### src/rtl/align_ctrl_if.sv
// VLSU AR/R snoop port and aligner control bundle for align_ctrl.
// Statistic outputs exist in every build and read 0 unless ALIGN_CTRL_STATS_EN is defined.
interface align_ctrl_if #(
  parameter int unsigned AxiDataWidth = 64,
  parameter int unsigned AxiAddrWidth = 64,
  parameter int unsigned NumTrackers  = 8
);
  localparam int unsigned NumStages = $clog2(AxiDataWidth / 8);
  localparam int unsigned BeWidth   = AxiDataWidth / 8;
  localparam int unsigned CntWidth  = $clog2(NumTrackers) + 1;

  logic                    ar_valid_i;
  logic [AxiAddrWidth-1:0] ar_addr_i;
  logic [7:0]              ar_len_i;
  logic                    ar_ready_i;
  logic                    ar_ready_o;
  logic                    r_valid_i;
  logic                    r_ready_i;
  logic                    r_last_i;
  logic [NumStages-1:0]    shift_en_o;
  logic [BeWidth-1:0]      be_o;
  logic                    first_o;
  logic                    last_o;
  logic                    flush_o;
  logic                    cfg_valid_o;
  logic                    err_o;
  logic [CntWidth-1:0]     cnt_o;
  logic [31:0]             stat_bursts_o;
  logic [31:0]             stat_unaligned_o;

  modport master (
    output ar_valid_i, ar_addr_i, ar_len_i, ar_ready_i, r_valid_i, r_ready_i, r_last_i,
    input  ar_ready_o, shift_en_o, be_o, first_o, last_o, flush_o, cfg_valid_o, err_o, cnt_o,
           stat_bursts_o, stat_unaligned_o
  );

  modport slave (
    input  ar_valid_i, ar_addr_i, ar_len_i, ar_ready_i, r_valid_i, r_ready_i, r_last_i,
    output ar_ready_o, shift_en_o, be_o, first_o, last_o, flush_o, cfg_valid_o, err_o, cnt_o,
           stat_bursts_o, stat_unaligned_o
  );
endinterface

### src/rtl/align_ctrl.sv
// Read-alignment scheduler: tracks AR bursts in a descriptor FIFO and drives per-beat aligner controls.
// Optional burst statistics counters are built when ALIGN_CTRL_STATS_EN is defined.
module align_ctrl #(
  parameter int unsigned AxiDataWidth = 64,
  parameter int unsigned AxiAddrWidth = 64,
  parameter int unsigned NumTrackers  = 8
) (
  input logic        clk_i,
  input logic        rst_i,
  align_ctrl_if.slave bus
);
  localparam int unsigned NumStages = $clog2(AxiDataWidth / 8);
  localparam int unsigned BeWidth   = AxiDataWidth / 8;
  localparam int unsigned PtrWidth  = $clog2(NumTrackers);
  localparam int unsigned CntWidth  = $clog2(NumTrackers) + 1;

  logic [NumStages-1:0] r_off_mem [NumTrackers];
  logic [7:0]           r_len_mem [NumTrackers];
  logic [PtrWidth-1:0]  r_wr_ptr;
  logic [PtrWidth-1:0]  r_rd_ptr;
  logic [CntWidth-1:0]  r_cnt;
  logic [7:0]           r_beat_cnt;
  logic                 r_err;

  logic                 w_full;
  logic                 w_empty;
  logic                 w_ar_ready;
  logic                 w_push;
  logic                 w_hs;
  logic                 w_at_len;
  logic                 w_pop;
  logic [NumStages-1:0] w_head_off;
  logic [7:0]           w_head_len;
  logic                 w_unused;

  // Only the in-beat byte offset of the address matters to the aligner.
  assign w_unused = ^bus.ar_addr_i[AxiAddrWidth-1:NumStages];

  assign w_full     = (r_cnt == CntWidth'(NumTrackers));
  assign w_empty    = (r_cnt == '0);
  assign w_ar_ready = bus.ar_ready_i && !w_full;
  assign w_push     = bus.ar_valid_i && w_ar_ready;
  assign w_hs       = bus.r_valid_i && bus.r_ready_i;
  assign w_head_off = r_off_mem[r_rd_ptr];
  assign w_head_len = r_len_mem[r_rd_ptr];
  assign w_at_len   = (r_beat_cnt == w_head_len);
  assign w_pop      = w_hs && !w_empty && w_at_len;

  assign bus.ar_ready_o = w_ar_ready;

  // Descriptor storage; validity is carried entirely by the pointers and count.
  always_ff @(posedge clk_i) begin
    if (w_push) begin
      r_off_mem[r_wr_ptr] <= bus.ar_addr_i[NumStages-1:0];
      r_len_mem[r_wr_ptr] <= bus.ar_len_i;
    end
  end

  always_ff @(posedge clk_i or posedge rst_i) begin
    if (rst_i) begin
      r_wr_ptr   <= '0;
      r_rd_ptr   <= '0;
      r_cnt      <= '0;
      r_beat_cnt <= '0;
      r_err      <= 1'b0;
    end else begin
      if (w_push) r_wr_ptr <= r_wr_ptr + PtrWidth'(1);
      if (w_pop)  r_rd_ptr <= r_rd_ptr + PtrWidth'(1);
      case ({w_push, w_pop})
        2'b10:   r_cnt <= r_cnt + CntWidth'(1);
        2'b01:   r_cnt <= r_cnt - CntWidth'(1);
        default: r_cnt <= r_cnt;
      endcase
      // Sequencing follows the descriptor length; r_last_i only feeds the checker.
      if (w_hs && !w_empty) r_beat_cnt <= w_at_len ? 8'd0 : r_beat_cnt + 8'd1;
      if (w_hs && (w_empty || (bus.r_last_i != w_at_len))) r_err <= 1'b1;
    end
  end

  // Head-of-queue controls, forced to zero while no descriptor is present.
  always_comb begin
    bus.cfg_valid_o = 1'b0;
    bus.first_o     = 1'b0;
    bus.last_o      = 1'b0;
    bus.flush_o     = 1'b0;
    bus.shift_en_o  = '0;
    bus.be_o        = '0;
    if (!w_empty) begin
      bus.cfg_valid_o = 1'b1;
      bus.first_o     = (r_beat_cnt == 8'd0);
      bus.last_o      = w_at_len;
      bus.flush_o     = (w_head_off != '0);
      bus.shift_en_o  = w_head_off;
      bus.be_o        = (r_beat_cnt == 8'd0) ? BeWidth'({BeWidth{1'b1}} << w_head_off)
                                             : {BeWidth{1'b1}};
    end
  end

  assign bus.err_o = r_err;
  assign bus.cnt_o = r_cnt;

`ifdef ALIGN_CTRL_STATS_EN
  logic [31:0] r_stat_bursts;
  logic [31:0] r_stat_unaligned;

  always_ff @(posedge clk_i or posedge rst_i) begin
    if (rst_i) begin
      r_stat_bursts    <= '0;
      r_stat_unaligned <= '0;
    end else if (w_pop) begin
      r_stat_bursts <= r_stat_bursts + 32'd1;
      if (w_head_off != '0) r_stat_unaligned <= r_stat_unaligned + 32'd1;
    end
  end

  assign bus.stat_bursts_o    = r_stat_bursts;
  assign bus.stat_unaligned_o = r_stat_unaligned;
`else
  assign bus.stat_bursts_o    = '0;
  assign bus.stat_unaligned_o = '0;
`endif

endmodule

### src/flat_wrapper.sv
// flat-port wrapper written by rule: the top's interface ports become plain ports
module align_ctrl_flat 
#(
  parameter int unsigned AxiDataWidth = 64,
  parameter int unsigned AxiAddrWidth = 64,
  parameter int unsigned NumTrackers  = 8
)
  (clk_i, rst_i, bus_ar_valid_i, bus_ar_addr_i, bus_ar_len_i, bus_ar_ready_i, bus_r_valid_i, bus_r_ready_i, bus_r_last_i, bus_ar_ready_o, bus_shift_en_o, bus_be_o, bus_first_o, bus_last_o, bus_flush_o, bus_cfg_valid_o, bus_err_o, bus_cnt_o, bus_stat_bursts_o, bus_stat_unaligned_o);
  align_ctrl_if #(.AxiDataWidth(AxiDataWidth), .AxiAddrWidth(AxiAddrWidth), .NumTrackers(NumTrackers)) bus_i ();
  input logic clk_i;
  input logic rst_i;
  input wire logic [$bits(bus_i.ar_valid_i)-1:0] bus_ar_valid_i;
  input wire logic [$bits(bus_i.ar_addr_i)-1:0] bus_ar_addr_i;
  input wire logic [$bits(bus_i.ar_len_i)-1:0] bus_ar_len_i;
  input wire logic [$bits(bus_i.ar_ready_i)-1:0] bus_ar_ready_i;
  input wire logic [$bits(bus_i.r_valid_i)-1:0] bus_r_valid_i;
  input wire logic [$bits(bus_i.r_ready_i)-1:0] bus_r_ready_i;
  input wire logic [$bits(bus_i.r_last_i)-1:0] bus_r_last_i;
  output wire logic [$bits(bus_i.ar_ready_o)-1:0] bus_ar_ready_o;
  output wire logic [$bits(bus_i.shift_en_o)-1:0] bus_shift_en_o;
  output wire logic [$bits(bus_i.be_o)-1:0] bus_be_o;
  output wire logic [$bits(bus_i.first_o)-1:0] bus_first_o;
  output wire logic [$bits(bus_i.last_o)-1:0] bus_last_o;
  output wire logic [$bits(bus_i.flush_o)-1:0] bus_flush_o;
  output wire logic [$bits(bus_i.cfg_valid_o)-1:0] bus_cfg_valid_o;
  output wire logic [$bits(bus_i.err_o)-1:0] bus_err_o;
  output wire logic [$bits(bus_i.cnt_o)-1:0] bus_cnt_o;
  output wire logic [$bits(bus_i.stat_bursts_o)-1:0] bus_stat_bursts_o;
  output wire logic [$bits(bus_i.stat_unaligned_o)-1:0] bus_stat_unaligned_o;
  assign bus_i.ar_valid_i = bus_ar_valid_i;
  assign bus_i.ar_addr_i = bus_ar_addr_i;
  assign bus_i.ar_len_i = bus_ar_len_i;
  assign bus_i.ar_ready_i = bus_ar_ready_i;
  assign bus_i.r_valid_i = bus_r_valid_i;
  assign bus_i.r_ready_i = bus_r_ready_i;
  assign bus_i.r_last_i = bus_r_last_i;
  assign bus_ar_ready_o = bus_i.ar_ready_o;
  assign bus_shift_en_o = bus_i.shift_en_o;
  assign bus_be_o = bus_i.be_o;
  assign bus_first_o = bus_i.first_o;
  assign bus_last_o = bus_i.last_o;
  assign bus_flush_o = bus_i.flush_o;
  assign bus_cfg_valid_o = bus_i.cfg_valid_o;
  assign bus_err_o = bus_i.err_o;
  assign bus_cnt_o = bus_i.cnt_o;
  assign bus_stat_bursts_o = bus_i.stat_bursts_o;
  assign bus_stat_unaligned_o = bus_i.stat_unaligned_o;
  align_ctrl #(.AxiDataWidth(AxiDataWidth), .AxiAddrWidth(AxiAddrWidth), .NumTrackers(NumTrackers)) u_core (.clk_i(clk_i), .rst_i(rst_i), .bus(bus_i));
endmodule
### config.mk
export PLATFORM = ihp-sg13g2
export DESIGN_NAME = align_ctrl_flat
export DESIGN_NICKNAME = d
export VERILOG_FILES = /design/src/rtl/align_ctrl_if.sv /design/src/rtl/align_ctrl.sv /design/src/flat_wrapper.sv
export SDC_FILE = /design/constraint.sdc
export NUM_CORES = 1
export LEC_CHECK = 0
export BUFFER_PORTS_ARGS = -buffer_cell sg13g2_buf_2
export CELL_PAD_IN_SITES_DETAIL_PLACEMENT = 1
export CELL_PAD_IN_SITES_GLOBAL_PLACEMENT = 1
export CORE_ASPECT_RATIO = 0.6
export CORE_MARGIN = 20
export CORE_UTILIZATION = 45
export CTS_BUF_LIST = sg13g2_buf_2 sg13g2_buf_4 sg13g2_buf_8
export CTS_CLUSTER_SIZE = 4
export DETAILED_ROUTE_END_ITERATION = 10
export HOLD_SLACK_MARGIN = 0.05
export PLACE_DENSITY_LB_ADDON = 0.1
export SYNTH_ARGS = -nofsm -noshare
export SYNTH_HDL_FRONTEND = slang
export SYNTH_SLANG_ARGS = --single-unit
### constraint.sdc
create_clock -name clk_i -period 1.9 [get_ports clk_i]
set_clock_uncertainty 0.1 [all_clocks]
set_input_delay 0 -clock clk_i [delete_from_list [all_inputs] [get_ports clk_i]]
set_output_delay 0 -clock clk_i [all_outputs]
set_load 0.02 [all_outputs]
==> impl_metrics.json, run 1 <==
{
  "die_area_um2": 36370,
  "ant_nets": 0,
  "hold_violations": 0,
  "power.leakage_nw": 607.9,
  "routed_wl_um": 18810,
  "top_layer": "Metal5",
  "crit_type": "flip-flop to flip-flop",
  "area.growth.synth_to_final_pct": 16.36,
  "path_clk_slew_ns": 0.04,
  "drv_cap": 0,
  "final_cell_mix": "dfrbpq_1, mux2_1, tiehi",
  "htree_levels": 4,
  "drive_above_1_share_pct": 11.59,
  "mostFrequentLayoutCell": "dfrbpq_1",
  "die_w_um": 233.2,
  "synth_comb_area_leader": "multiplexers",
  "relSlewSlack_pct": 89.69,
  "ioPinCount": 164,
  "first_global_vias": 3926,
  "row_count": 29,
  "critPathMaxFanout": 8,
  "fanout_violations": 1,
  "wl_metal4_um": 48,
  "synth-simple-area-share_pct": 6.408,
  "cts_buffer_depth": 2,
  "end_kind": "flip-flop",
  "worstPathRequired_ns": 1.91,
  "synthXorXnorAreaFrac_pct": 2.736,
  "cts_tree": "built",
  "metal2_length_um": 10270,
  "io_buffer_count": 38,
  "routedWlPerCell_um": 29.85,
  "startpoint_type": "flip-flop",
  "ys_seq_area_share_pct": 52.00,
  "grt_max_degree": 17,
  "remaining_drc_errors": 0,
  "netlist_area_um2": 10080,
  "layout.cells.non_filler": 630,
  "grt_antenna_before_repair": 0,
  "tap_cells": 0,
  "nNetsFinal": 706,
  "vias": 3456,
  "core_um2": 21150,
  "viasPerCell": 5.486,
  "clock.fmax_ghz": 0.5500,
  "synthMuxAreaShare_pct": 26.13,
  "status": "finished with violations",
  "critPathArrivalTime_ns": 1.83,
  "track_usage_pct": 6.934,
  "drt_iter0_drc": 103,
  "place_congestion": 0.5316,
  "start_util_pct": 47.66,
  "yosysWarnings": 1,
  "clkSinkCount": 107,
  "post-place-ws_ns": 0.07689,
  "hp-class": "input pin to async pin",
  "cts-buffers-inserted": 17,
  "clock_latency_ns": 0.23,
  "min_period_over_period_pct": 95.70,
  "min_period_ns": 1.818,
  "antenna_cells": 0,
  "placed_cells": 586,
  "finalSetupViolCount": 0,
  "die_h_um": 155.9,
  "synth_seq_cells": 107,
  "syn_inst": 462,
  "cts-root-buf": "buf_8",
  "dp_hpwl_um": 14710,
  "grt_pass1_wl_um": 28500,
  "netlist-cell-type-count": 31,
  "p_per_area_nw_per_um2": 721.2,
  "worst_pin_slew_ns": 0.2585,
  "grt-ovfl-total": 0,
  "ys.flop_type": "dfrbpq_1",
  "post-route-worst-setup-slack_ns": 0.08168,
  "metal3_length_um": 8453,
  "ir_worst_vdd_uv": 6387,
  "avgSynthCellArea_um2": 21.82,
  "dr.pass1.iters": 4,
  "synth_compound_area_share_pct": 2.843,
  "violations": "fanout limit",
  "finalMaxSlewViolations": 0
}
[synth_stat cells (2+ instances only)]
| master | instances | area [um2] |
|---|---|---|
| dfrbpq_1 | 107 | 5242 |
| mux2_1 | 99 | 1796 |
| buf_1 | 89 | 645.9 |
| mux4_1 | 22 | 838.3 |
| xnor2_1 | 18 | 261.3 |
| inv_1 | 11 | 59.88 |
| nand2_1 | 11 | 79.83 |
| nor2_1 | 11 | 79.83 |
| and2_1 | 10 | 90.72 |
| buf_2 | 10 | 90.72 |
| o21ai_1 | 10 | 90.72 |
| a21oi_1 | 8 | 72.58 |
| nor4_1 | 8 | 87.09 |
| a21o_1 | 6 | 76.20 |
| nand3_1 | 6 | 54.43 |
| buf_8 | 4 | 94.35 |
| nand4_1 | 4 | 43.55 |
| nor3_1 | 4 | 36.29 |
| a22oi_1 | 3 | 32.55 |
| and3_1 | 3 | 38.10 |
| and4_1 | 3 | 43.55 |
| nand2b_1 | 3 | 27.22 |
| buf_16 | 2 | 90.72 |
| nor2_2 | 2 | 21.77 |
| or3_1 | 2 | 25.40 |
[state kept, by name, summed over array words and instances, names as in the netlist]
| name | cells |
|---|---|
| u_core.bus.cnt_o | 4 |
| u_core.bus.err_o | 1 |
| u_core.r_beat_cnt | 8 |
| u_core.r_len_mem | 64 |
| u_core.r_off_mem | 24 |
| u_core.r_rd_ptr | 3 |
| u_core.r_wr_ptr | 3 |
[kinds of logic after synthesis]
family / after synthesis
buffers and inverters: 116
flip-flops: 107
AND/OR/NAND/NOR: 69
other: 2
AO/OA/AOI/OAI: 28
multiplexers: 121
XOR/XNOR: 19
[final cells by class]
cell class / count / area, um2
fill: 1283 / 9422
sequential: 107 / 5242
multi-input combinational: 237 / 3845
tie: 152 / 1103
timing repair buffer: 101 / 1052
clock buffer: 17 / 401.0
inverter: 11 / 59.88
clock inverter: 5 / 27.22
[layer usage]
metal / vias up / global-route usage, %
Metal1: 1836 / -
Metal3: 22 / 11.46
Metal2: 1594 / 16.94
Metal5: - / 0
Metal4: 4 / 0
[per-stage QoR]
step	util [%]	hold WS, ns	setup TNS [ns]	power [W]	cell area [um2]
final	55.46	0.08418	0	0.008460	11730
after global routing	55.46	0.08023	-0.1629	0.008847	11730
after CTS	55.25	0.06660	0	0.008499	11690
after detailed placement	51.90	0.1321	0	0.007257	10980
after global placement	51.90	0.1258	0	0.007158	10980
after floorplan	-	-0.001997	0	0.006692	11170
[power breakdown]
group	switching (W)	internal [W]	total [W]
Combinational	0.00100	0.00138	0.00238
Clock	0.000541	0.000661	0.00120
Sequential	0.000438	0.00444	0.00488
Total	0.00198	0.00648	0.00846
[worst paths after layout]
kind,start,endpoint,slack (ns),cells past startpoint
max in group asynchronous,rst_i,u_core.r_rd_ptr[1]$_DFFE_PP0P_,1.31,3
setup reg to reg,u_core.r_rd_ptr[2]$_DFFE_PP0P_,u_core.r_beat_cnt[5]$_DFFE_PP0P_,0.08,11
hold / removal,rst_i,u_core.r_beat_cnt[7]$_DFFE_PP0P_,0.08,2
min in group clk_i,bus_r_ready_i,u_core.r_beat_cnt[1]$_DFFE_PP0P_,0.09,5
hold reg to reg,u_core.r_off_mem[5][2]$_DFFE_PP_,u_core.r_off_mem[5][2]$_DFFE_PP_,0.22,1
setup / recovery,u_core.r_rd_ptr[2]$_DFFE_PP0P_,u_core.r_beat_cnt[5]$_DFFE_PP0P_,0.08,11
[timing repair]
action / CTS / global route
gates resized for setup: 1 / 4
setup buffers: 0 / 5
hold buffers: 17 / 0
endpoints found under the hold margin: 91 / 0
pin swaps: 0 / 5
endpoints found under the setup margin: 5 / 12
[critical path, stage by stage, from the launching register on]
cell	delay, ns
dfrbpq_1	0.21
buf_8	0.11
buf_2	0.12
mux4_1	0.16
mux2_1	0.16
xnor2_1	0.12
nand4_1	0.20
buf_2	0.13
nor2_2	0.09
buf_2	0.11
o21ai_1	0.07
a21o_1	0.13
No activity file was read; power rests on OpenSTA's default activity.
==> inputs of run 2 (changes only) <==
--- a/config.mk
+++ b/config.mk
@@ -10,7 +10,7 @@
 export CELL_PAD_IN_SITES_GLOBAL_PLACEMENT = 1
 export CORE_ASPECT_RATIO = 0.6
 export CORE_MARGIN = 20
-export CORE_UTILIZATION = 45
+export CORE_UTILIZATION = 48
 export CTS_BUF_LIST = sg13g2_buf_2 sg13g2_buf_4 sg13g2_buf_8
 export CTS_CLUSTER_SIZE = 4
 export DETAILED_ROUTE_END_ITERATION = 10
==> constraint.sdc (replaced) <==
create_clock -name clk_i -period 2.3 [get_ports clk_i]
set_clock_uncertainty 0.1 [all_clocks]
set_input_delay 0 -clock clk_i [delete_from_list [all_inputs] [get_ports clk_i]]
set_output_delay 0 -clock clk_i [all_outputs]
set_load 0.02 [all_outputs]
==> run 2 against run 1 <==
The flow still finishes with violations (fanout limit). Global-route usage grew 0.56 points. First-iteration DRC count is 19% lower. Final cell count shrank 2.2%. Clock power decreased by 17%. Critical path type unchanged.
==> impl_metrics.json, run 2 (synthesis results as in run 1) <==
{
  "io_buffer_count": 38,
  "cts_tree": "built",
  "mostFrequentLayoutCell": "dfrbpq_1",
  "wl_metal4_um": 207,
  "ant_nets": 0,
  "hold_violations": 0,
  "viasPerCell": 5.568,
  "fillCellCount": 1172,
  "min_period_ns": 2.114,
  "cts_buffer_depth": 2,
  "remaining_drc_errors": 0,
  "worstPathRequired_ns": 2.32,
  "core_um2": 19760,
  "critPathTopFamily": "simple AND/OR/NAND/NOR gates",
  "finalSetupViolCount": 0,
  "path_clk_slew_ns": 0.03,
  "r2r_cells": 10,
  "place_congestion": 0.5201,
  "grt_antenna_before_repair": 0,
  "critPathArrivalTime_ns": 2.13,
  "routedWlPerCell_um": 31.24,
  "min_period_over_period_pct": 91.92,
  "row_count": 28,
  "finalMaxSlewViolations": 0,
  "area.growth.synth_to_final_pct": 14.87,
  "first_global_vias": 3887,
  "final_cell_mix": "dfrbpq_1, mux2_1, tiehi",
  "hold_depth": 6,
  "rsz0062_at_grt": "no",
  "fanout_violations": 1,
  "die_w_um": 227.1,
  "clkSinkCount": 107,
  "dr.pass1.iters": 4,
  "largest_register_ffs": 64,
  "routed_wl_um": 19250,
  "drt_iter0_drc": 83,
  "crit_cells": 10,
  "power.leakage_nw": 530.3,
  "vias": 3430,
  "largestRegisters": "u_core.r_len_mem: 64 flops, u_core.r_off_mem: 24 flops, u_core.r_beat_cnt: 8 flops",
  "ioPinCount": 164,
  "ir_worst_vdd_uv": 4919,
  "clock.fmax_ghz": 0.4730,
  "start_util_pct": 51.01,
  "end_kind": "flip-flop",
  "grt_pass1_wl_um": 29180,
  "htree_levels": 4,
  "die_area_um2": 34580,
  "critPathMaxFanout": 8,
  "grt_max_degree": 17,
  "startpoint_type": "flip-flop",
  "tap_cells": 0,
  "nNetsFinal": 692,
  "drive_above_1_share_pct": 10.06,
  "antenna_cells": 0,
  "metal2_length_um": 10450,
  "violations": "fanout limit",
  "status": "finished with violations",
  "crit_chain": "buf_8 -> buf_1 -> mux4_1 -> mux2_1 -> xnor2_1 -> nand4_1 -> nor2_2 -> buf_4 -> o21ai_1 -> a21o_1",
  "die_h_um": 152.3,
  "post-route-util_pct": 58.59,
  "clock_latency_ns": 0.23,
  "slowest_stage": "mux4_1",
  "track_usage_pct": 7.498,
  "setup_tns_ns": 0,
  "crit_type": "flip-flop to flip-flop",
  "metal3_length_um": 8585,
  "relSlewSlack_pct": 84.61,
  "top_register": "u_core.r_len_mem",
  "worst_pin_slew_ns": 0.3859,
  "cts-buffers-inserted": 17,
  "slowest_delay_ns": 0.27,
  "dp_hpwl_um": 14780,
  "drv_cap": 0,
  "p_per_area_nw_per_um2": 600.0,
  "cts-root-buf": "buf_8",
  "grt-ovfl-total": 0,
  "path_buf_inv": 3,
  "hp-class": "input pin to flip-flop"
}
==> run 2: final timing paths <==
| kind | startpoint | end | slack, ns |
|---|---|---|---|
| max | u_core.r_rd_ptr[0]$_DFFE_PP0P_ | u_core.r_beat_cnt[6]$_DFFE_PP0P_ | 0.19 |
| min in group asynchronous | rst_i | u_core.r_beat_cnt[1]$_DFFE_PP0P_ | 0.34 |
| max in group asynchronous | rst_i | u_core.r_beat_cnt[6]$_DFFE_PP0P_ | 1.42 |
| max reg2reg | u_core.r_rd_ptr[0]$_DFFE_PP0P_ | u_core.r_beat_cnt[6]$_DFFE_PP0P_ | 0.19 |
| min | bus_ar_ready_i | u_core.bus.cnt_o[3]$_DFFE_PP0P_ | 0.10 |
| min reg2reg | u_core.r_off_mem[7][2]$_DFFE_PP_ | u_core.r_off_mem[7][2]$_DFFE_PP_ | 0.22 |
==> run 2: per-stage QoR <==
stage                     instance area (um2)  hold slack (ns)  total power (W)  instances  setup slack (ns)
after global placement                  10870           0.1243         0.005868        577            0.2835
after global routing                    11580           0.1279         0.007263        616           0.02387
final                                   11580           0.1018         0.006947        616            0.1857
after floorplan                         11170        -0.001997         0.005528        612            0.6424
after detailed placement                10870           0.1255         0.005963        577            0.1985
after CTS                               11580          0.09525         0.006993        616            0.1823
==> run 2: cell type report <==
cell class	count	area [um2]	share of cell area, %
clock buffers	17	401.0	3.463
clock inverters	5	27.22	0.2350
inverters	11	59.88	0.5171
multi-input cells	237	3843	33.19
flip-flops and latches	107	5242	45.27
tie cells	152	1103	9.527
repair buffers	87	903.6	7.803
==> run 2: power by group <==
part	internal (W)	total, W	switching, W
registers	0.00367	0.00404	0.000370
clock network	0.000546	0.000998	0.000452
logic	0.00110	0.00191	0.000813
==> run 2: repair_timing <==
action	4_1_cts	5_1_grt
setup buffers	0	0
endpoints found under the hold margin	95	0
resized for setup	0	0
hold buffers	17	0
==> run 2: routing by layer <==
metal | part of all wire [%] | global-route usage, % | vias up
Metal2 | 54 | 18.38 | 1597
Metal4 | 1.1 | 0.2786 | 0
Metal1 | - | - | 1806
Metal3 | 45 | 12.04 | 27
Metal5 | 0 | 0 | -
==> run 2: worst min-delay path: stages <==
cell	delay, ns
buf_2	0.06
inv_1	0.03
a21oi_1	0.05
nand2_1	0.07
nor2_1	0.05
a221oi_1	0.11
==> inputs of run 3 (changes only) <==
--- a/config.mk
+++ b/config.mk
@@ -5,7 +5,7 @@
 export SDC_FILE = /design/constraint.sdc
 export NUM_CORES = 1
 export LEC_CHECK = 0
-export BUFFER_PORTS_ARGS = -buffer_cell sg13g2_buf_2
+export BUFFER_PORTS_ARGS = -buffer_cell sg13g2_buf_4
 export CELL_PAD_IN_SITES_DETAIL_PLACEMENT = 1
 export CELL_PAD_IN_SITES_GLOBAL_PLACEMENT = 1
 export CORE_ASPECT_RATIO = 0.6
==> run 3 against run 2 <==
The run still ends with fanout limit unresolved. First-iteration DRC count increased by 84%. Die area is the same. Sequential power about the same. Clock power fell by 0.8%. Core utilization rose by 1.1 points. Final area is 1.8% higher. Register-to-register slack about the same. Non-clock buffer count unchanged. Routed wire length up 0.74%.
==> impl_metrics.json, run 3 (synthesis results as in run 1) <==
{
  "status": "finished with violations",
  "violations": "fanout limit",
  "postCtsSetupBuffers": 0,
  "worstPathRequired_ns": 2.31,
  "grt-ovfl-total": 0,
  "clkSinkCount": 107,
  "first_global_vias": 3970,
  "startpoint_type": "flip-flop",
  "dp_hpwl_um": 15110,
  "dr.pass1.iters": 4,
  "ant_nets": 0,
  "finalSetupViolCount": 0,
  "ff2ff_setup_slack_ns": 0.20,
  "hp-class": "input pin to flip-flop",
  "nNetsFinal": 692,
  "ir_worst_vdd_uv": 4711,
  "fillCellCount": 1175,
  "antenna_cells": 0,
  "start_util_pct": 51.01,
  "track_usage_pct": 7.568,
  "ff_latch_area_um2": 5242,
  "path_clk_slew_ns": 0.03,
  "relSlewSlack_pct": 85.45,
  "crit_chain": "buf_1 -> mux4_1 -> mux2_1 -> xnor2_1 -> nand4_1 -> nor4_1 -> a22oi_1 -> xnor2_1",
  "routed_wl_um": 19390,
  "critPathMaxFanout": 8,
  "setup_tns_ns": 0,
  "grt.busiest_layer": "Metal2",
  "critPathArrivalTime_ns": 2.11,
  "htree_levels": 4,
  "r2r_cells": 8,
  "cts_buffer_depth": 2,
  "grt_max_degree": 17,
  "hold_violations": 0,
  "ioPinCount": 164,
  "die_w_um": 227.1,
  "drv_cap": 0,
  "min_period_over_period_pct": 91.39,
  "cts-buffers-inserted": 17,
  "clock_latency_ns": 0.23,
  "post_cts_resized": 0,
  "worst_pin_slew_ns": 0.3648,
  "crit_type": "flip-flop to flip-flop",
  "largestRegisters": "u_core.r_len_mem: 64 flops, u_core.r_off_mem: 24 flops, u_core.r_beat_cnt: 8 flops",
  "final_cell_mix": "dfrbpq_1, mux2_1, tiehi",
  "core_um2": 19760,
  "end_kind": "flip-flop",
  "io_buffer_count": 38,
  "finalMaxSlewViolations": 0,
  "largest_register_ffs": 64,
  "grt_antenna_before_repair": 0,
  "power.leakage_nw": 519.6,
  "top_register": "u_core.r_len_mem",
  "drive_above_1_share_pct": 10.39,
  "min_period_ns": 2.102,
  "remaining_drc_errors": 0,
  "clock.fmax_ghz": 0.4758,
  "routedWlPerCell_um": 31.47,
  "slowest_delay_ns": 0.39,
  "die_area_um2": 34580,
  "path_buf_inv": 1,
  "grtUsagemetal3_pct": 12.24,
  "hold_depth": 5,
  "mostFrequentLayoutCell": "dfrbpq_1",
  "drt_iter0_drc": 153,
  "slowest_stage": "dfrbpq_1",
  "whs_ns": 0.1014,
  "row_count": 28,
  "metal4_usage_pct": 0.1393,
  "critPathTopFamily": "simple AND/OR/NAND/NOR gates",
  "cts-root-buf": "buf_8",
  "die_h_um": 152.3,
  "critical_path.most_common_cell": "xnor2_1",
  "p_per_area_nw_per_um2": 595.6,
  "grt_pass1_wl_um": 29500,
  "crit_cells": 8,
  "place_congestion": 0.5191,
  "cts_tree": "built",
  "multiInputGateArea_um2": 3843,
  "vias": 3436,
  "tap_cells": 0,
  "grtUsagemetal2_pct": 18.59,
  "viasPerCell": 5.578,
  "fanout_violations": 1,
  "area.growth.synth_to_final_pct": 16.99,
  "rsz0062_at_grt": "no"
}
## run 3: changes by cell type in the layout (fill, tap and decap cells not counted)
cell / previous run / this run
buf_1: 27 / 25
buf_2: 39 / 4
buf_4: 2 / 38
buf_8: 19 / 20
## run 3: where the power goes
group / internal (W) / total [W] / switching, W
sequential: 0.00367 / 0.00404 / 0.000371
combinational: 0.00116 / 0.00199 / 0.000831
clock: 0.000546 / 0.000990 / 0.000444
## run 3: worst paths after layout
kind,startpoint,end
max,u_core.r_rd_ptr[2]$_DFFE_PP0P_,u_core.bus.cnt_o[1]$_DFFE_PP0P_
min,bus_r_ready_i,u_core.r_beat_cnt[3]$_DFFE_PP0P_
max reg2reg,u_core.r_rd_ptr[2]$_DFFE_PP0P_,u_core.bus.cnt_o[1]$_DFFE_PP0P_
min reg2reg,u_core.bus.err_o$_DFFE_PP0P_,u_core.bus.err_o$_DFFE_PP0P_
max in group asynchronous,rst_i,u_core.r_beat_cnt[4]$_DFFE_PP0P_
min in group asynchronous,rst_i,u_core.bus.cnt_o[2]$_DFFE_PP0P_
## run 3: repair_timing
item                                    CTS  global route
endpoints found under the hold margin    94             0
endpoints found under the setup margin    0             0
hold buffers                             17             0
## run 3: tightest hold or removal path, cell delays in order
cell,delay [ns]
buf_4,0.06
nand2_1,0.04
nand2b_1,0.15
nand2_1,0.09
o21ai_1,0.04
## run 3: layout make-up
type	count	area share, %
Timing Repair Buffer	87	9.477
Tie cell	152	9.354
Sequential cell	107	44.45
Clock inverter	5	0.2308
Multi-Input combinational cell	237	32.58
Clock buffer	17	3.400
Inverter	11	0.5077
## run 3: metrics by stage
stage / setup WS, ns / utilization (%) / std cells / power (W) / area, um2
2_1_floorplan: 0.6424 / - / 612 / 0.005528 / 11170
3_3_place_gp: 0.2829 / 56.11 / 577 / 0.005949 / 11090
3_5_place_dp: 0.1905 / 56.11 / 577 / 0.006047 / 11090
4_1_cts: 0.1881 / 59.68 / 616 / 0.007064 / 11790
5_1_grt: 0.02991 / 59.68 / 616 / 0.007343 / 11790
6_report: 0.1981 / 59.68 / 616 / 0.007024 / 11790
## run 3: layer usage
metal	routed length, um	vias to the layer above
Metal4	116	0
Metal1	-	1805
Metal5	0	-
Metal3	8545	12
Metal2	10730	1619
